$ cat config.mk
export PLATFORM = asap7
export DESIGN_NAME = iter_divider
export DESIGN_NICKNAME = d
export VERILOG_FILES = /design/src/rtl/iter_divider.sv
export SDC_FILE = /design/constraint.sdc
export NUM_CORES = 1
export LEC_CHECK = 0
export ABC_AREA = 1
export CORE_AREA = 1.5 1.5 19.5 19.7
export CORNER = BC
export DETAILED_ROUTE_END_ITERATION = 10
export DIE_AREA = 0 0 21 21.2
export DONT_BUFFER_PORTS = 1
export GPL_ROUTABILITY_DRIVEN = 0
export GPL_TIMING_DRIVEN = 0
export PLACE_DENSITY = 0.85
export SLEW_MARGIN = 5
export SYNTH_ARGS = -nofsm -noshare
export SYNTH_HDL_FRONTEND = slang
export SYNTH_SLANG_ARGS = --single-unit
$ cat constraint.sdc
# times in ps, capacitances in fF
create_clock -name aclk -period 490 [get_ports aclk]
set_input_delay 147 -clock aclk [delete_from_list [all_inputs] [get_ports aclk]]
set_output_delay 147 -clock aclk [all_outputs]
set_load 2 [all_outputs]
$ cat src/rtl/iter_divider.sv
`default_nettype none
// ============================================================================
// Module   : iter_divider
// Purpose  : Radix-2 restoring divider, 32/32 -> {quotient, remainder}, 33-cycle latency.
// Revision : 1.0 - initial release
// ============================================================================
module iter_divider #(
  parameter int SIGNED = 1
) (
  input  logic        aclk,
  input  logic        aresetn,
  input  logic        s_axis_dividend_tvalid,
  input  logic [31:0] s_axis_dividend_tdata,
  input  logic        s_axis_divisor_tvalid,
  input  logic [31:0] s_axis_divisor_tdata,
  output logic        m_axis_dout_tvalid,
  output logic [63:0] m_axis_dout_tdata,
  output logic        busy
);

  localparam logic       c_signed    = (SIGNED != 0);
  localparam logic [1:0] c_st_idle   = 2'd0;
  localparam logic [1:0] c_st_calc   = 2'd1;
  localparam logic [1:0] c_st_fix    = 2'd2;
  localparam logic [1:0] c_st_done   = 2'd3;
  localparam logic [4:0] c_last_iter = 5'd31;

  logic [1:0]  r_state;
  logic [1:0]  w_state_nxt;
  logic        w_accept;
  logic        w_calc;
  logic        w_fix;
  logic        w_done;

  logic [31:0] r_q;
  logic [31:0] r_d;
  logic [31:0] r_r;
  logic [4:0]  r_cnt;
  logic        r_qneg;
  logic        r_rneg;
  logic        r_dz;
  logic        r_dout_tvalid;
  logic [63:0] r_dout_tdata;
  logic        r_busy;

  logic        w_dvd_neg;
  logic        w_dvs_neg;
  logic [31:0] w_dvd_mag;
  logic [31:0] w_dvs_mag;
  logic [32:0] w_trial;
  logic [31:0] w_quot_mag;
  logic [31:0] w_quot;
  logic [31:0] w_rem;

  // State register
  always_ff @(posedge aclk or negedge aresetn) begin
    if (!aresetn) begin
      r_state <= c_st_idle;
    end else begin
      r_state <= w_state_nxt;
    end
  end

  // Next-state logic
  always_comb begin
    w_state_nxt = r_state;
    case (r_state)
      c_st_idle: begin
        if (s_axis_dividend_tvalid && s_axis_divisor_tvalid) begin
          w_state_nxt = c_st_calc;
        end
      end
      c_st_calc: begin
        if (r_cnt == c_last_iter) begin
          w_state_nxt = c_st_fix;
        end
      end
      c_st_fix:  w_state_nxt = c_st_done;
      c_st_done: w_state_nxt = c_st_idle;
      default:   w_state_nxt = c_st_idle;
    endcase
  end

  // Per-state control strobes
  always_comb begin
    w_accept = 1'b0;
    w_calc   = 1'b0;
    w_fix    = 1'b0;
    w_done   = 1'b0;
    case (r_state)
      c_st_idle: w_accept = s_axis_dividend_tvalid && s_axis_divisor_tvalid;
      c_st_calc: w_calc   = 1'b1;
      c_st_fix:  w_fix    = 1'b1;
      c_st_done: w_done   = 1'b1;
      default:   w_done   = 1'b0;
    endcase
  end

  assign w_dvd_neg = c_signed & s_axis_dividend_tdata[31];
  assign w_dvs_neg = c_signed & s_axis_divisor_tdata[31];
  assign w_dvd_mag = w_dvd_neg ? (32'd0 - s_axis_dividend_tdata) : s_axis_dividend_tdata;
  assign w_dvs_mag = w_dvs_neg ? (32'd0 - s_axis_divisor_tdata)  : s_axis_divisor_tdata;

  assign w_trial = {r_r, r_q[31]} - {1'b0, r_d};

  // The algorithm already yields all-ones for a zero divisor; the mux just makes it explicit.
  assign w_quot_mag = r_dz ? 32'hFFFF_FFFF : r_q;
  assign w_quot     = r_qneg ? (32'd0 - w_quot_mag) : w_quot_mag;
  assign w_rem      = r_rneg ? (32'd0 - r_r) : r_r;

  // Iteration datapath
  always_ff @(posedge aclk or negedge aresetn) begin
    if (!aresetn) begin
      r_q    <= 32'd0;
      r_d    <= 32'd0;
      r_r    <= 32'd0;
      r_cnt  <= 5'd0;
      r_qneg <= 1'b0;
      r_rneg <= 1'b0;
      r_dz   <= 1'b0;
    end else if (w_accept) begin
      r_q    <= w_dvd_mag;
      r_d    <= w_dvs_mag;
      r_r    <= 32'd0;
      r_cnt  <= 5'd0;
      r_qneg <= w_dvd_neg ^ w_dvs_neg;
      r_rneg <= w_dvd_neg;
      r_dz   <= (s_axis_divisor_tdata == 32'd0);
    end else if (w_calc) begin
      if (!w_trial[32]) begin
        r_r <= w_trial[31:0];
        r_q <= {r_q[30:0], 1'b1};
      end else begin
        r_r <= {r_r[30:0], r_q[31]};
        r_q <= {r_q[30:0], 1'b0};
      end
      r_cnt <= r_cnt + 5'd1;
    end
  end

  // Result and busy registers; tdata holds until the next FIX
  always_ff @(posedge aclk or negedge aresetn) begin
    if (!aresetn) begin
      r_dout_tvalid <= 1'b0;
      r_dout_tdata  <= 64'd0;
      r_busy        <= 1'b0;
    end else begin
      r_dout_tvalid <= w_fix;
      if (w_fix) begin
        r_dout_tdata <= {w_quot, w_rem};
      end
      if (w_accept) begin
        r_busy <= 1'b1;
      end else if (w_done) begin
        r_busy <= 1'b0;
      end
    end
  end

  assign m_axis_dout_tvalid = r_dout_tvalid;
  assign m_axis_dout_tdata  = r_dout_tdata;
  assign busy               = r_busy;

endmodule
`default_nettype wire

$ cat asap7_excerpts/config.mk
# From asap7/config.mk (excerpt)
# The design's config.mk overrides what is set with ?=.
export DONT_USE_CELLS          = *x1p*_ASAP7* *xp*_ASAP7*
export DONT_USE_CELLS          += SDF* ICG*
export IO_PLACER_H             ?= M4
export IO_PLACER_V             ?= M5
export PLACE_DENSITY ?= 0.60
export MIN_ROUTING_LAYER       ?= M2
export MIN_CLK_ROUTING_LAYER   ?= M4
export MAX_ROUTING_LAYER       ?= M7
$ cat asap7_excerpts/tech.lef
# From asap7/lef/asap7_tech_1x_201209.lef (excerpt)
LAYER M1
  TYPE ROUTING ;
  DIRECTION VERTICAL ;
  PITCH 0.036 ;
  WIDTH 0.018 ;
END M1
LAYER M2
  TYPE ROUTING ;
  DIRECTION HORIZONTAL ;
  WIDTH 0.018 ;
  PITCH 0.045 0.036 ;
END M2
LAYER M3
  TYPE ROUTING ;
  DIRECTION VERTICAL ;
  PITCH 0.036 ;
  WIDTH 0.018 ;
END M3
LAYER M4
  TYPE ROUTING ;
  DIRECTION HORIZONTAL ;
  PITCH 0.048 ;
  WIDTH 0.024 ;
END M4
LAYER M5
  TYPE ROUTING ;
  DIRECTION VERTICAL ;
  PITCH 0.048 ;
  WIDTH 0.024 ;
END M5
LAYER M6
  TYPE ROUTING ;
  DIRECTION HORIZONTAL ;
  PITCH 0.064 ;
  WIDTH 0.032 ;
END M6
LAYER M7
  TYPE ROUTING ;
  DIRECTION VERTICAL ;
  PITCH 0.064 ;
  WIDTH 0.032 ;
  TYPE ROUTING ;
  DIRECTION VERTICAL ;
END M7
# From asap7/lef/asap7sc7p5t_28_R_1x_220121a.lef (excerpt)
SITE asap7sc7p5t
  CLASS CORE ;
  SIZE 0.054 BY 0.270 ;
END asap7sc7p5t
$ cat asap7_excerpts/setRC.tcl
# From asap7/setRC.tcl (excerpt)
# Resistance in kohm and capacitance in fF, per um of wire. Final timing uses extracted values instead.
set_layer_rc -layer M2 -resistance 4.62311E-02 -capacitance 1.84542E-01
set_layer_rc -layer M3 -resistance 3.63251E-02 -capacitance 1.53955E-01
set_layer_rc -layer M4 -resistance 2.03083E-02 -capacitance 1.89434E-01
set_layer_rc -layer M5 -resistance 1.93005E-02 -capacitance 1.71593E-01
set_layer_rc -layer M6 -resistance 1.18619E-02 -capacitance 1.76146E-01
set_layer_rc -layer M7 -resistance 1.25311E-02 -capacitance 1.47030E-01
set_wire_rc -signal -resistance 3.23151E-02 -capacitance 1.73323E-01
set_wire_rc -clock -resistance 5.13971E-02 -capacitance 1.44549E-01
$ cat asap7_excerpts/cells.lib
/* Parts of the Liberty data used for synthesis and timing (excerpt, values as in the source).
   Cells: for some kinds of gate, the type with the most total area after synthesis (run 1). It also
   covers part of the worst setup path after synthesis (run 1). Delay tables are given for some arcs
   of that path. Further tables are examples, with their first few index points only. Units and
   nominal conditions, the same in each file, are given once. Other cells, attributes and tables are
   omitted. */
/* asap7/lib/NLDM/asap7sc7p5t_AO_RVT_FF_nldm_211120.lib.gz */
library (asap7sc7p5t_AO_RVT_FF_nldm_211120) {
  delay_model : table_lookup;
  capacitive_load_unit (1,ff);
  leakage_power_unit : "1pW";
  time_unit : "1ps";
  voltage_unit : "1V";
  nom_temperature : 0;
  nom_voltage : 0.77;
  operating_conditions (PVT_0P77V_0C) {
    process : 1;
    temperature : 0;
    voltage : 0.77;
  }
  lu_table_template (delay_template_7x7_x1) {
    variable_1 : input_net_transition;
    variable_2 : total_output_net_capacitance;
  }
  cell (AO21x1_ASAP7_75t_R) {
    area : 0.08748;
    pin (Y) {
      direction : output;
      function : "(A1 * A2) + (B)";
      timing () {
        related_pin : "A1";
        timing_sense : positive_unate;
        timing_type : combinational;
        cell_rise (delay_template_7x7_x1) {
          index_1 ("5, 10, 20, 40, 80, 160, 320");
          index_2 ("0.72, 1.44, 2.88, 5.76, 11.52, 23.04, 46.08");
          values ( \
            "12.3055, 14.5756, 18.6417, 26.3407, 41.4758, 71.6442, 131.91", \
            "13.1817, 15.4555, 19.5162, 27.1924, 42.3259, 72.4991, 132.773", \
            "14.6324, 16.9478, 21.0517, 28.7675, 43.9163, 74.0792, 134.357", \
            "16.6418, 18.9863, 23.1403, 30.9362, 46.1613, 76.3499, 136.627", \
            "19.4189, 21.8306, 26.0481, 33.8641, 49.1102, 79.3977, 139.703", \
            "22.4473, 25.0522, 29.416, 37.2563, 52.5083, 82.8766, 143.398", \
            "24.9463, 27.905, 32.6417, 40.7703, 56.2426, 86.6612, 147.136" \
          );
        }
      }
    }
    pin (A1) {
      direction : input;
      capacitance : 0.620008;
    }
    pin (A2) {
      direction : input;
      capacitance : 0.634173;
    }
    pin (B) {
      direction : input;
      capacitance : 0.634463;
    }
  }
}
/* asap7/lib/NLDM/asap7sc7p5t_OA_RVT_FF_nldm_211120.lib.gz */
library (asap7sc7p5t_OA_RVT_FF_nldm_211120) {
  cell (OAI21x1_ASAP7_75t_R) {
    area : 0.11664;
    leakage_power () {
      value : 91.5746;
    }
    pin (Y) {
      direction : output;
      function : "(!A1 * !A2) + (!B)";
    }
    pin (A1) {
      direction : input;
      capacitance : 1.23921;
    }
    pin (A2) {
      direction : input;
      capacitance : 1.07892;
    }
    pin (B) {
      direction : input;
      capacitance : 1.37889;
    }
  }
}
/* asap7/lib/NLDM/asap7sc7p5t_SIMPLE_RVT_FF_nldm_211120.lib.gz */
library (asap7sc7p5t_SIMPLE_RVT_FF_nldm_250407) {
  lu_table_template (delay_template_7x7) {
    variable_1 : input_net_transition;
    variable_2 : total_output_net_capacitance;
  }
  power_lut_template (power_template_7x7) {
    variable_1 : input_transition_time;
    variable_2 : total_output_net_capacitance;
  }
  cell (NAND2x1_ASAP7_75t_R) {
    area : 0.08748;
    pin (Y) {
      direction : output;
      function : "(!A) + (!B)";
      timing () {
        related_pin : "B";
        timing_sense : negative_unate;
        timing_type : combinational;
        cell_rise (delay_template_7x7) {
          index_1 ("5, 10, 20, 40, 80, 160, 320");
          index_2 ("0.72, 1.44, 2.88, 5.76, 11.52, 23.04, 46.08");
          values ( \
            "6.22961, 8.31209, 12.2772, 19.9626, 35.14, 65.3641, 125.764", \
            "7.80387, 9.91639, 13.8902, 21.6295, 36.8554, 67.1283, 127.512", \
            "10.0462, 12.84, 17.2648, 25.0184, 40.2995, 70.6058, 131.058", \
            "13.3297, 16.99, 22.7989, 31.8865, 47.2529, 77.6117, 138.115", \
            "18.2496, 23.0692, 30.6842, 42.7136, 61.0688, 91.7357, 152.261", \
            "25.8527, 32.0535, 42.1948, 58.0262, 82.2779, 119.461, 180.477", \
            "38.1517, 46.3585, 59.5284, 80.5217, 112.785, 161.697, 236.168" \
          );
        }
      }
    }
    pin (A) {
      direction : input;
      capacitance : 1.07898;
    }
    pin (B) {
      direction : input;
      capacitance : 1.08055;
    }
  }
  cell (NOR2x1_ASAP7_75t_R) {
    area : 0.08748;
    cell_leakage_power : 45.8729;
    leakage_power () {
      value : 45.8729;
    }
    pin (Y) {
      direction : output;
      function : "(!A * !B)";
      internal_power () {
        related_pin : "B";
        rise_power (power_template_7x7) {
          index_1 ("5, 10, 20");
          index_2 ("0.72, 1.44, 2.88");
          values ( \
            "0.582777, 0.596245, 0.607077", \
            "0.567803, 0.578972, 0.593691", \
            "0.565157, 0.570824, 0.580211" \
          );
        }
      }
    }
    pin (A) {
      direction : input;
      capacitance : 1.08944;
    }
    pin (B) {
      direction : input;
      capacitance : 1.10419;
    }
  }
  cell (NOR2x2_ASAP7_75t_R) {
    area : 0.1458;
    pin (Y) {
      direction : output;
      function : "(!A * !B)";
      timing () {
        related_pin : "B";
        timing_sense : negative_unate;
        timing_type : combinational;
        cell_fall (delay_template_7x7) {
          index_1 ("5, 10, 20, 40, 80, 160, 320");
          index_2 ("1.44, 2.88, 5.76, 11.52, 23.04, 46.08, 92.16");
          values ( \
            "5.86813, 7.70801, 11.1926, 17.9782, 31.4243, 58.2218, 111.784", \
            "7.20706, 9.18673, 12.7118, 19.545, 33.0224, 59.8424, 113.377", \
            "8.93499, 11.553, 15.7468, 22.679, 36.2024, 63.0602, 116.682", \
            "11.2469, 14.6501, 20.1329, 28.7236, 42.6161, 69.531, 123.135", \
            "14.3224, 18.793, 26.023, 37.358, 54.6758, 82.4575, 136.105", \
            "18.4472, 24.3319, 33.7411, 48.7668, 71.5415, 106.529, 162.142", \
            "23.7494, 31.6237, 44.0818, 63.6772, 93.9787, 140.067, 210.148" \
          );
        }
      }
    }
    pin (A) {
      direction : input;
      capacitance : 2.10831;
    }
    pin (B) {
      direction : input;
      capacitance : 2.22658;
    }
  }
  cell (XOR2x2_ASAP7_75t_R) {
    area : 0.16038;
    cell_leakage_power : 157.72;
    leakage_power () {
      value : 157.72;
    }
    pin (Y) {
      direction : output;
      function : "(A * !B) + (!A * B)";
    }
    pin (A) {
      direction : input;
      capacitance : 0.995826;
    }
    pin (B) {
      direction : input;
      capacitance : 1.08174;
    }
  }
}
/* asap7/lib/NLDM/asap7sc7p5t_SEQ_RVT_FF_nldm_220123.lib */
library (asap7sc7p5t_SEQ_RVT_FF_nldm_220123) {
  power_lut_template (passive_power_template_7x1) {
    variable_1 : input_transition_time;
  }
  cell (DFFASRHQNx1_ASAP7_75t_R) {
    area : 0.37908;
    leakage_power () {
      value : 190.671;
    }
    pin (QN) {
      direction : output;
      function : "IQN";
    }
    pin (CLK) {
      direction : input;
      capacitance : 0.503152;
      internal_power () {
        when : "(!D * !RESETN * !SETN * !QN)";
        rise_power (passive_power_template_7x1) {
          index_1 ("5, 10");
          values ( \
            "0.3345, 0.32966" \
          );
        }
      }
    }
    pin (D) {
      direction : input;
      capacitance : 0.623429;
    }
    pin (RESETN) {
      direction : input;
      capacitance : 0.802909;
    }
    pin (SETN) {
      direction : input;
      capacitance : 1.16446;
    }
    ff (IQN,IQNN) {
      clear : "!SETN";
      clocked_on : "CLK";
      next_state : "!D";
      preset : "!RESETN";
    }
  }
}
* Word level (Yosys, flattened, before mapping)
Cells that the tools add are included.
** Storage, ports and cells
- Register bits :: 172
- Input bits :: 68
- Logic and storage cells :: 52
** Cells by class
- $add $sub $neg :: 6
- Equality and inequality tests :: 6
- Muxes and demuxes :: 22
- Bitwise operators :: 1
- Reductions and logical operators :: 6
** Operators with widths (count)
- 32-bit 2-to-1 mux :: 10
- 1-bit by 32-bit subtractor with 32-bit output, first input constant :: 4
- 33-bit by 32-bit subtractor with 33-bit output :: 1
- 32-bit zero test :: 1
- 5-bit 2-to-1 mux :: 2
- 2-bit one-hot mux with 4 select lines :: 1
- 1-bit 2-to-1 mux :: 7
- 5-bit by 1-bit adder with 5-bit output, second input constant :: 1
- 5-bit == test, second input constant :: 1
- 2-bit == test, second input constant :: 2
- 2-bit 2-to-1 mux :: 2
- 2-bit inequality test, second input constant :: 2
- 2-bit nonzero test :: 2
- 2-bit by 1-bit == test with 1-bit output, second input constant :: 1
- 2-bit zero test :: 1
- 2-bit AND reduction :: 1
- 1-bit logical AND :: 1
- 1-bit XOR :: 1

* Depth between registers and ports, before layout
Gate-level depths: netlist (run 1).
- Depth in word-level cells :: 4
- Mapped depth :: 16
- Mapped depth without buffers :: 15

* Least setup slack after synthesis (run 1)
Ideal clock, no wire load.
- Path kind :: input to register
- Start :: in s_axis_divisor_tdata[2]
- End :: reg r_d[23]
- Arrival time :: 327.3 ps
- Path slack :: 148.0 ps
- Stages :: 11
- Path buffers :: 0
- Cells stage by stage :: NOR2x1 -> NAND3x1 -> NOR3x1 -> NAND2x1 -> NOR2x2 -> NAND2x1 -> NOR2x1 -> NAND2x1 -> NAND2x1 -> XOR2x2 -> AO21x1
** On the way
- Longest elaborated chain between the ends :: 2
** RTL lines
- start, declared :: line 15 : input logic [31:0] s_axis_divisor_tdata,
- 1-bit by 32-bit subtractor with 32-bit output :: line 102 : assign w_dvs_mag = w_dvs_neg ? (32'd0 - s_axis_divisor_tdata) : s_axis_divisor_tdata;
- 32-bit 2-to-1 mux :: line 102
- end signal, assigned :: line 123 : r_d <= w_dvs_mag;
- end, declared :: line 36 : logic [31:0] r_d;
No other way between the ends.
A chain may end at the register's enable or synchronous reset.

* Worst setup path in the final report (run 1)
- Start :: reg r_q[31]
- End :: reg r_r[10]
** On the way
- Longest elaborated chain between the ends :: 4
** RTL lines
- start, declared :: line 35 : logic [31:0] r_q;
- start signal, assigned :: line 122 : r_q <= w_dvd_mag;
- start signal, assigned :: line 132 : r_q <= {r_q[30:0], 1'b1};
- start signal, assigned :: line 135 : r_q <= {r_q[30:0], 1'b0};
- 33-bit by 32-bit subtractor with 33-bit output :: line 104 : assign w_trial = {r_r, r_q[31]} - {1'b0, r_d};
- 32-bit 2-to-1 mux :: line 130 : if (!w_trial[32]) begin
- 32-bit 2-to-1 mux :: line 129 : end else if (w_calc) begin
- 32-bit 2-to-1 mux :: line 121 : end else if (w_accept) begin
- end signal, assigned :: line 131 : r_r <= w_trial[31:0];
- end signal, assigned :: line 134 : r_r <= {r_r[30:0], r_q[31]};
- end, declared :: line 37 : logic [31:0] r_r;
No other way between the ends. The select of a mux whose other input is x is not followed.

* Use of the excerpt's cells after synthesis (run 1)
** Instances and area
- DFFASRHQNx1 :: count 172, total area 65.202 µm²
- NOR2x1 :: count 210, total area 18.371 µm²
- XOR2x2 :: count 113, total area 18.123 µm²
- OAI21x1 :: count 151, total area 17.613 µm²
- NAND2x1 :: count 188, total area 16.446 µm²
- AO21x1 :: count 161, total area 14.084 µm²
- NOR2x2 :: count 5, total area 0.729 µm²
- other types (36) :: count 722, total area 62.169 µm²
- total :: count 1722, total area 212.737 µm²

* Cell delays on the worst setup path before layout (run 1)
Ideal clock, no wire load.
** Launch
- Path kind :: input to register
- Arrival at the input port :: 147.0 ps
** Arc by arc
- NOR2x1 :: pins A->Y, edges rise->fall, input transition 0.0 ps, load 2.55 fF, arc delay 9.9 ps, output arrival 156.9 ps
- NAND3x1 :: pins B->Y, edges fall->rise, input transition 16.3 ps, load 3.12 fF, arc delay 19.6 ps, output arrival 176.5 ps
- NOR3x1 :: pins A->Y, edges rise->fall, input transition 28.6 ps, load 3.60 fF, arc delay 20.5 ps, output arrival 197.0 ps
- NAND2x1 :: pins B->Y, edges fall->rise, input transition 26.0 ps, load 3.92 fF, arc delay 21.9 ps, output arrival 218.8 ps
- NOR2x2 :: pins B->Y, edges rise->fall, input transition 29.1 ps, load 4.00 fF, arc delay 14.8 ps, output arrival 233.7 ps
- NAND2x1 :: pins B->Y, edges fall->rise, input transition 17.1 ps, load 2.72 fF, arc delay 15.8 ps, output arrival 249.5 ps
- NOR2x1 :: pins B->Y, edges rise->fall, input transition 22.4 ps, load 3.60 fF, arc delay 17.9 ps, output arrival 267.4 ps
- NAND2x1 :: pins B->Y, edges fall->rise, input transition 22.5 ps, load 2.16 fF, arc delay 15.6 ps, output arrival 283.0 ps
- NAND2x1 :: pins B->Y, edges rise->fall, input transition 19.1 ps, load 1.00 fF, arc delay 8.3 ps, output arrival 291.4 ps
- XOR2x2 :: pins A->Y, edges fall->rise, input transition 10.6 ps, load 0.62 fF, arc delay 23.6 ps, output arrival 315.0 ps
- AO21x1 :: pins A1->Y, edges rise->rise, input transition 6.7 ps, load 0.62 fF, arc delay 12.3 ps, output arrival 327.3 ps
** At the end point
- Arrival time :: 327.3 ps
- Data required time :: 475.2 ps
- Path slack :: 148.0 ps

==> summary.txt, run 1 <==
die area -> 445 sq um
final worst path period share -> 70.1%
Register Area -> 65.2 sq um
Multi-input gate area -> 129 sq um
Skew-Pair Late Insertion Delay -> 65 ps
Yosys Warn Count -> 1
vias in the first global route -> 13,500
total wire length -> 4470 um
P_leak -> 125 nW
Final Setup Violations -> 0
Achievable Freq -> 2.91 GHz
layout cell share with drive strength beyond 1 -> 21.3%
Setup Fix Bufs, Post-CTS -> 0
FF+latch count, synth -> 172
share of synthesized flip-flops with an asynchronous set or reset -> 100%
Clock Skew -> 5.37 ps
R2R setup slack -> 147 ps
CP max stage delay -> 57 ps
relative slew slack -> 47.6%
global-route wire length before repair -> 6920 um
clk buf depth -> 2
via count -> 14,900
Critical path origin -> r_q[31]
Post-Synthesis Cells -> 1,722
worst slew pin tran -> 168 ps
global-route usage over all layers -> 12.1%
Final Hold Vio Count -> 0
largest family of logic cells by synthesized area -> simple AND/OR/NAND/NOR gates
Final Core Density -> 71.9%
grt ovf -> 0
filler instances -> 1,697
sequential share of the synthesized area -> 30.6%
post-synthesis simple-gate area fraction -> 25.6%
CP top delay family -> simple AND/OR/NAND/NOR gates
worst ir drop on vdd -> 7.63 mV
Tmin final -> 343 ps
die width -> 21 um
CP Depth -> 15
DRC viols -> 0
Placeable Area -> 320 sq um
CP max-delay cell -> DFFASRHQNx1
Worst setup SP type -> register
root buffer cell -> BUFx4
IO buf count -> 0
diode count -> 0
pin count of the biggest net entering global routing -> 173
P&R area growth vs syn -> 8.24%
XOR/XNOR share of the synthesized area -> 12.5%
critical path peak fanout -> 10
post-route ant nets -> 0
Mapped Area -> 213 sq um
IO Pins -> 134
Initial Util -> 66.4%
Final Net Count -> 1,982
vias per inst -> 7.25
MaxCap Viol Count -> 0
post-synthesis adder-cell area fraction -> 0.589%
Synth cell types -> 43
average size of a mapped cell -> 0.124 sq um
Post-synth top flop -> DFFASRHQNx1
Critical Path RT -> 538 ps
TritonCTS clock tree -> done
Clk pin slew, worst setup/hold paths -> 14 ps
H-tree levels -> 4
hold_buf cts -> 0
Routed wire per std cell -> 2.17 um
Worst EP arrival -> 391 ps
Slew Viols, Final -> 0
row count -> 66
Critical Path Sink Type -> register
post-synth top area cell -> DFFASRHQNx1
FF-to-FF End -> r_r[10]
clk sink count -> 172
drt pass-1 iters -> 4
Starting DRT DRC Count -> 439
setup tns final -> 0 ps
RSZ-0062 raised after global routing -> no
Buf/Inv on CP -> 4
outcome -> finished, final reports clean
Synth top area share -> 30.6%
Tightest Hold Check Type -> register to register
R2R depth -> 15
Critical Path End -> r_r[10]
worst path cell trace -> INVx1 -> OR2x2 -> BUFx2 -> FAx1 -> INVx1 -> NAND2x1 -> AOI21x1 -> NAND3x1 -> AOI21x1 -> OAI21x1 -> NAND2x1 -> XOR2x2 -> BUFx4f -> NOR2x1 -> OAI21x1
PD cells -> 23,900 nW/um^2
compound-gate portion of the synthesized area -> 21.9%
FF-to-FF Start -> r_q[31]
WS Path Type -> register to register
top post-synthesis cells by area -> DFFASRHQNx1 (31%), NOR2x1 (8.6%), XOR2x2 (8.5%)
Post-DP HPWL -> 3740 um
height of the die -> 21.2 um
CTS Buf Count -> 17
# resized after CTS -> 0
power by group:
part / leakage, nW / total [mW] / internal, mW / switching, mW
clock network: 4.71 / 0.466 / 0.243 / 0.223
registers: 19.4 / 1.15 / 0.873 / 0.274
logic: 101 / 3.89 / 1.74 / 2.15
cell type report:
type                       instances  area share [%]
sequential                       172            28.3
tap                              132            1.67
clock buffer                      20            1.72
tie                              172            3.27
buffer                            67            2.68
multi-input combinational       1197            55.9
timing repair buffer               1           0.190
clock inverter                    12           0.785
inverter                         285            5.48
cells in the mapped netlist (2+ instances only):
cell type,instances
AND2x2,65
AND2x4,3
AND3x1,42
AND4x1,5
AND5x1,3
AO21x1,161
AO221x1,5
AO32x1,23
AOI211x1,2
AOI21x1,50
AOI22x1,6
BUFx12f,3
BUFx2,54
BUFx4f,3
BUFx6f,4
DFFASRHQNx1,172
INVx1,275
INVx2,10
MAJx2,8
NAND2x1,188
NAND2x2,6
NAND3x1,21
NOR2x1,210
NOR2x2,5
NOR3x1,7
OA211x2,3
OA21x2,34
OAI21x1,151
OAI22x1,3
OR2x2,13
OR4x1,10
OR5x1,4
XNOR2x1,2
XNOR2x2,50
XOR2x2,113
placed cells by master (no fill, tap or decap), drive strengths merged, types with 42 or more instances in the layout:
| cell type | Yosys | routed |
|---|---|---|
| INV | 285 | 294 |
| NOR2 | 215 | 215 |
| NAND2 | 194 | 194 |
| DFFASRHQN | 172 | 172 |
| TIEHI | 1 | 172 |
| AO21 | 161 | 161 |
| OAI21 | 151 | 151 |
| XOR2 | 113 | 113 |
| BUF | 67 | 88 |
| AND2 | 68 | 68 |
| XNOR2 | 52 | 52 |
| AOI21 | 50 | 50 |
| AND3 | 42 | 42 |
logic make-up (layout without fill, tap and decap cells):
kind of cell	count (synthesis)	after routing
AO/OA/AOI/OAI	439	439
flip-flops	172	172
other	1	172
AND/OR/NAND/NOR	584	584
adder cells (fa/ha/maj)	9	9
XOR/XNOR	165	165
buffers and inverters	352	385
per-stage QoR:
| stage | hold slack (ps) | cells | worst slack (ps) | cell area, sq um | total power, mW |
|---|---|---|---|---|---|
| after floorplan | 36.9 | 1893 | 148 | 220 | 4.63 |
| after global placement | 38.1 | 2025 | 135 | 224 | 4.96 |
| after detailed placement | 38.3 | 2025 | 130 | 224 | 5.01 |
| after CTS | 38.5 | 2057 | 149 | 230 | 5.48 |
| after global routing | 39.1 | 2058 | 139 | 230 | 5.69 |
| final | 37.9 | 2058 | 147 | 230 | 5.50 |
routing by layer:
layer	vias up	track usage [%]	routed length (um)
M1	5671	-	-
M7	-	0	0
M5	6	2.78	130
M4	105	4.47	700
M6	0	0	3
M3	1130	21.9	1980
M2	8007	30.5	1650
worst min-delay path by stage:
stage / to / slack, ps / startpoint / cells past startpoint
2_1_floorplan: m_axis_dout_tdata[18] / 37 / m_axis_dout_tdata[18] / 1
3_3_place_gp: m_axis_dout_tdata[44] / 38 / m_axis_dout_tdata[44] / 1
3_5_place_dp: m_axis_dout_tdata[18] / 38 / m_axis_dout_tdata[18] / 1
4_1_cts: m_axis_dout_tdata[18] / 38 / m_axis_dout_tdata[18] / 1
5_1_grt: m_axis_dout_tdata[44] / 39 / m_axis_dout_tdata[44] / 1
6_report: m_axis_dout_tdata[18] / 38 / m_axis_dout_tdata[18] / 1
registers in the layout, summed over array words and instances (netlist names):
register            count
r_r                    32
r_q                    32
m_axis_dout_tdata      64
r_cnt                   5
r_state                 2
r_dz                    1
r_rneg                  1
r_d                    32
busy                    1
m_axis_dout_tvalid      1
r_qneg                  1
No activity file was read; power rests on OpenSTA's default activity.
==> inputs of run 2 (changes only) <==
--- a/config.mk
+++ b/config.mk
@@ -6,14 +6,14 @@
 export NUM_CORES = 1
 export LEC_CHECK = 0
 export ABC_AREA = 1
-export CORE_AREA = 1.5 1.5 19.5 19.7
+export CORE_AREA = 1.5 1.5 20.8 21
 export CORNER = BC
 export DETAILED_ROUTE_END_ITERATION = 10
-export DIE_AREA = 0 0 21 21.2
+export DIE_AREA = 0 0 22.3 22.5
 export DONT_BUFFER_PORTS = 1
 export GPL_ROUTABILITY_DRIVEN = 0
 export GPL_TIMING_DRIVEN = 0
-export PLACE_DENSITY = 0.85
+export PLACE_DENSITY = 0.78
 export SLEW_MARGIN = 5
 export SYNTH_ARGS = -nofsm -noshare
 export SYNTH_HDL_FRONTEND = slang
==> constraint.sdc (replaced) <==
# times in ps, capacitances in fF
create_clock -name aclk -period 280 [get_ports aclk]
set_input_delay 84 -clock aclk [delete_from_list [all_inputs] [get_ports aclk]]
set_output_delay 84 -clock aclk [all_outputs]
set_load 2 [all_outputs]
==> summary.txt, run 2 (synthesized netlist as in run 1, its figures left out) <==
Clock Skew -> 8.43 ps
Routed wire per std cell -> 2.25 um
Achievable Freq -> 3.44 GHz
Worst setup SP type -> register
relative slew slack -> -8.15%
post-route ant nets -> 0
WS Path Type -> register to register
hold_buf cts -> 0
die width -> 22.3 um
Critical Path Sink Type -> register
max reg flops -> 64
RSZ-0062 raised after global routing -> yes
commonest non-fill, non-tap cell in the layout -> INVx1
failing checks -> slew limit, setup timing
outcome -> finished with violations
# placed instances -> 2,035
Slew Viols, Final -> 40
Placeable Area -> 370 sq um
Final Setup Violations -> 30
DRC viols -> 0
IO buf count -> 0
Register Area -> 65.2 sq um
Post-DP HPWL -> 3890 um
Starting DRT DRC Count -> 219
global-route usage over all layers -> 11.3%
M3 WL -> 2100 um
MaxCap Viol Count -> 0
Tightest Hold Check Type -> input pin to async pin
Final Hold Vio Count -> 0
clk sink count -> 172
grt ovf -> 0
final worst path period share -> 104%
height of the die -> 22.5 um
die area -> 502 sq um
M4 routed WL -> 607 um
clk buf depth -> 2
filler instances -> 2,007
wl on M2 -> 1880 um
Multi-input gate area -> 131 sq um
Initial Util -> 57.6%
Final Net Count -> 2,004
Critical Path RT -> 329 ps
critical path peak fanout -> 7
diode count -> 0
drt pass-1 iters -> 4
row count -> 71
total wire length -> 4700 um
TritonCTS clock tree -> done
Clk pin slew, worst setup/hold paths -> 15 ps
global-route wire length before repair -> 7230 um
Top Metal Used -> M6
most frequent cells in the layout -> INVx1 (270), NAND2x1 (188), NOR2x1 (179), DFFASRHQNx1 (172), TIEHIx1 (172)
IO Pins -> 134
hold_ws -> 8.81 ps
pin count of the biggest net entering global routing -> 173
Worst EP arrival -> 340 ps
root buffer cell -> BUFx4
H-tree levels -> 4
CTS Buf Count -> 17
via count -> 15,100
vias in the first global route -> 13,400
layout cell share with drive strength beyond 1 -> 24.1%
setup tns final -> -228 ps
worst slew pin tran -> 346 ps
Skew-Pair Late Insertion Delay -> 69 ps
P&R area growth vs syn -> 10.4%
vias per inst -> 7.22
final worst setup slack -> -10.9 ps
non-filler cells, final -> 2,090
Tmin final -> 291 ps
==> run 2: worst max-delay path: stages (launching register included) <==
cell and delay [ps]:
DFFASRHQNx1 63, XNOR2x2 40, NAND2x1 10, INVx1 11, NAND2x1 18, NOR2x2 13
AND2x4 16, OAI21x1 8, NAND2x1 9, XOR2x2 39, BUFx6f 23, NOR2x2 9
OAI21x1 9
==> run 2: cell type report <==
cell class	instances	share of cell area (%)
tie	172	3.20
inverter	285	5.40
sequential	172	27.8
clock buffer	21	1.76
tap	142	1.76
timing repair buffer	24	1.10
buffer	66	2.63
clock inverter	11	0.832
multi-input combinational	1197	55.6
==> run 2: worst paths after layout <==
| kind | start | endpoint | slack (ps) | depth (start not counted) |
|---|---|---|---|---|
| worst max-delay path | r_r[27] | r_r[21] | -11 | 12 |
| worst min-delay path | aresetn | r_d[1] | 9 | 0 |
| worst max register to register | r_r[27] | r_r[21] | -11 | 12 |
| worst min register to register | m_axis_dout_tdata[18] | m_axis_dout_tdata[18] | 38 | 1 |
| max in group asynchronous | aresetn | m_axis_dout_tdata[50] | 174 | 0 |
| min in group aclk | s_axis_divisor_tdata[0] | r_d[0] | 17 | 1 |
==> run 2: metrics by stage <==
stage                     util, %  setup slack, ps  area (sq um)
after floorplan                 -            -7.69           220
after global placement       60.8            -45.4           225
after detailed placement     60.8            -47.9           225
after CTS                    63.1            -10.4           233
after global routing         63.6            -17.4           235
final                        63.6            -10.9           235
==> run 2: what timing repair did <==
action | 4_1_cts | 5_1_grt
endpoints found under the setup margin | 33 | 33
setup buffers | 9 | 10
pin swaps | 42 | 18
gates cloned | 3 | 2
resized for setup | 33 | 15
==> run 2: layer usage <==
metal | vias to the layer above | global-route usage, %
M1 | 5714 | -
M2 | 8261 | 28.6
M3 | 1022 | 20.8
M4 | 88 | 3.82
M5 | 2 | 2.20
M6 | 0 | 0
M7 | - | 0
Power of run 2 is not shown: default switching activity piles up to over one toggle a cycle in this logic, so the estimate is an artifact.
==> inputs of run 3 (changes only) <==
--- a/config.mk
+++ b/config.mk
@@ -13,6 +13,7 @@
 export DONT_BUFFER_PORTS = 1
 export GPL_ROUTABILITY_DRIVEN = 0
 export GPL_TIMING_DRIVEN = 0
+export HOLD_SLACK_MARGIN = 15.0
 export PLACE_DENSITY = 0.78
 export SLEW_MARGIN = 5
 export SYNTH_ARGS = -nofsm -noshare
==> constraint.sdc (replaced) <==
# times in ps, capacitances in fF
create_clock -name aclk -period 280 [get_ports aclk]
set_input_delay 84 -clock aclk [delete_from_list [all_inputs] [get_ports aclk]]
set_output_delay 84 -clock aclk [all_outputs]
set_load 0.5 [all_outputs]
==> summary.txt, run 3 (synthesized netlist as in run 1, its figures left out) <==
Routed wire per std cell -> 2.26 um
WS Path Type -> register to register
outcome -> finished with violations
RSZ-0062 raised after global routing -> yes
H-tree levels -> 4
Critical Path End -> r_r[21]
DRC viols -> 0
FF-to-FF Start -> r_r[27]
IO Pins -> 134
M4 routed WL -> 597 um
P&R area growth vs syn -> 10.6%
Tmin final -> 293 ps
MaxCap Viol Count -> 0
Starting DRT DRC Count -> 235
wl on M2 -> 1900 um
Clock Skew -> 7.59 ps
non-filler cells, final -> 2,094
FF-to-FF End -> r_r[21]
Post-DP HPWL -> 3890 um
grt ovf -> 0
M3 WL -> 2120 um
drt pass-1 iters -> 4
layout cell share with drive strength beyond 1 -> 24.2%
vias in the first global route -> 13,500
CTS Buf Count -> 17
# placed instances -> 2,035
Initial Util -> 57.6%
global-route wire length before repair -> 7270 um
relative slew slack -> 19.3%
vias per inst -> 7.20
failing checks -> setup timing
Clk pin slew, worst setup/hold paths -> 15 ps
Tightest Hold Check Type -> input pin to async pin
root buffer cell -> BUFx4
pin count of the biggest net entering global routing -> 121
die area -> 502 sq um
diode count -> 0
IO buf count -> 0
height of the die -> 22.5 um
R2R depth -> 12
row count -> 71
clk sink count -> 172
Critical Path RT -> 330 ps
Placeable Area -> 370 sq um
R2R setup slack -> -13 ps
final worst path period share -> 105%
Final Hold Vio Count -> 0
clk buf depth -> 2
TritonCTS clock tree -> done
die width -> 22.3 um
global-route usage over all layers -> 11.4%
total wire length -> 4730 um
commonest non-fill, non-tap cell in the layout -> INVx1
Final Setup Violations -> 32
Skew-Pair Late Insertion Delay -> 68 ps
via count -> 15,100
max reg flops -> 64
Critical path origin -> r_r[27]
Final Net Count -> 2,008
Slew Viols, Final -> 0
Critical Path Sink Type -> register
Worst EP arrival -> 342 ps
post-route ant nets -> 0
critical path peak fanout -> 7
Achievable Freq -> 3.42 GHz
worst slew pin tran -> 258 ps
final worst setup slack -> -12.6 ps
filler instances -> 2,009
Worst setup SP type -> register
most frequent cells in the layout -> INVx1 (270), NAND2x1 (188), NOR2x1 (179), DFFASRHQNx1 (172), TIEHIx1 (172)
## run 3: routing by layer
layer | global-route usage [%] | vias up | share of wire (%)
M1 | - | 5723 | -
M2 | 28.8 | 8208 | 40
M3 | 21.1 | 1043 | 45
M4 | 3.78 | 94 | 13
M5 | 2.16 | 0 | 2.3
M6 | 0 | 0 | 0
M7 | 0 | - | 0
## run 3: timing repair
action / in CTS / in global routing
hold endpoints to repair: 28 / 1
pin swaps: 42 / 18
gates resized for setup: 33 / 15
gates cloned: 3 / 2
hold buffers: 3 / 1
setup buffers: 9 / 10
setup endpoints to repair: 33 / 33
## run 3: area by class of cell
cell class,count,area [sq um],share of cell area [%]
well taps,142,4.14,1.76
tie cells,172,7.52,3.20
repair buffers,28,2.89,1.23
plain buffers,66,6.17,2.62
flip-flops and latches,172,65.2,27.7
clock inverters,11,1.95,0.831
multi-input cells,1197,131,55.5
clock buffers,21,4.13,1.75
inverters,285,12.7,5.39
## run 3: worst min path at each step
stage,from,endpoint,slack (ps),cells after the start
final,aresetn,r_r[3],19,1
after floorplan,m_axis_dout_tdata[18],m_axis_dout_tdata[18],37,1
after detailed placement,m_axis_dout_tdata[18],m_axis_dout_tdata[18],38,1
after global placement,m_axis_dout_tdata[18],m_axis_dout_tdata[18],38,1
after global routing,s_axis_divisor_tdata[29],r_d[31],17,2
after CTS,s_axis_divisor_tdata[0],r_d[0],16,1
## run 3: per-stage QoR
stage | setup slack [ps] | setup TNS, ps | cell area (sq um) | util, % | hold WS, ps
after floorplan | -7.69 | -215 | 220 | - | 36.9
after global placement | -45.4 | -1489 | 225 | 60.8 | 38.2
after detailed placement | -47.9 | -1576 | 225 | 60.8 | 38.4
after CTS | -10.4 | -245 | 233 | 63.1 | 15.6
after global routing | -17.4 | -463 | 235 | 63.6 | 17.1
final | -12.6 | -287 | 235 | 63.6 | 18.5
## run 3: critical path, stage by stage (launching register included)
cell and delay, ps:
DFFASRHQNx1 63, XNOR2x2 41, NAND2x1 10, INVx1 11
NAND2x1 18, NOR2x2 13, AND2x4 16, OAI21x1 8
NAND2x1 9, XOR2x2 39, BUFx6f 23, NOR2x2 9
OAI21x1 9
Power of run 3 is left out for the same reason.
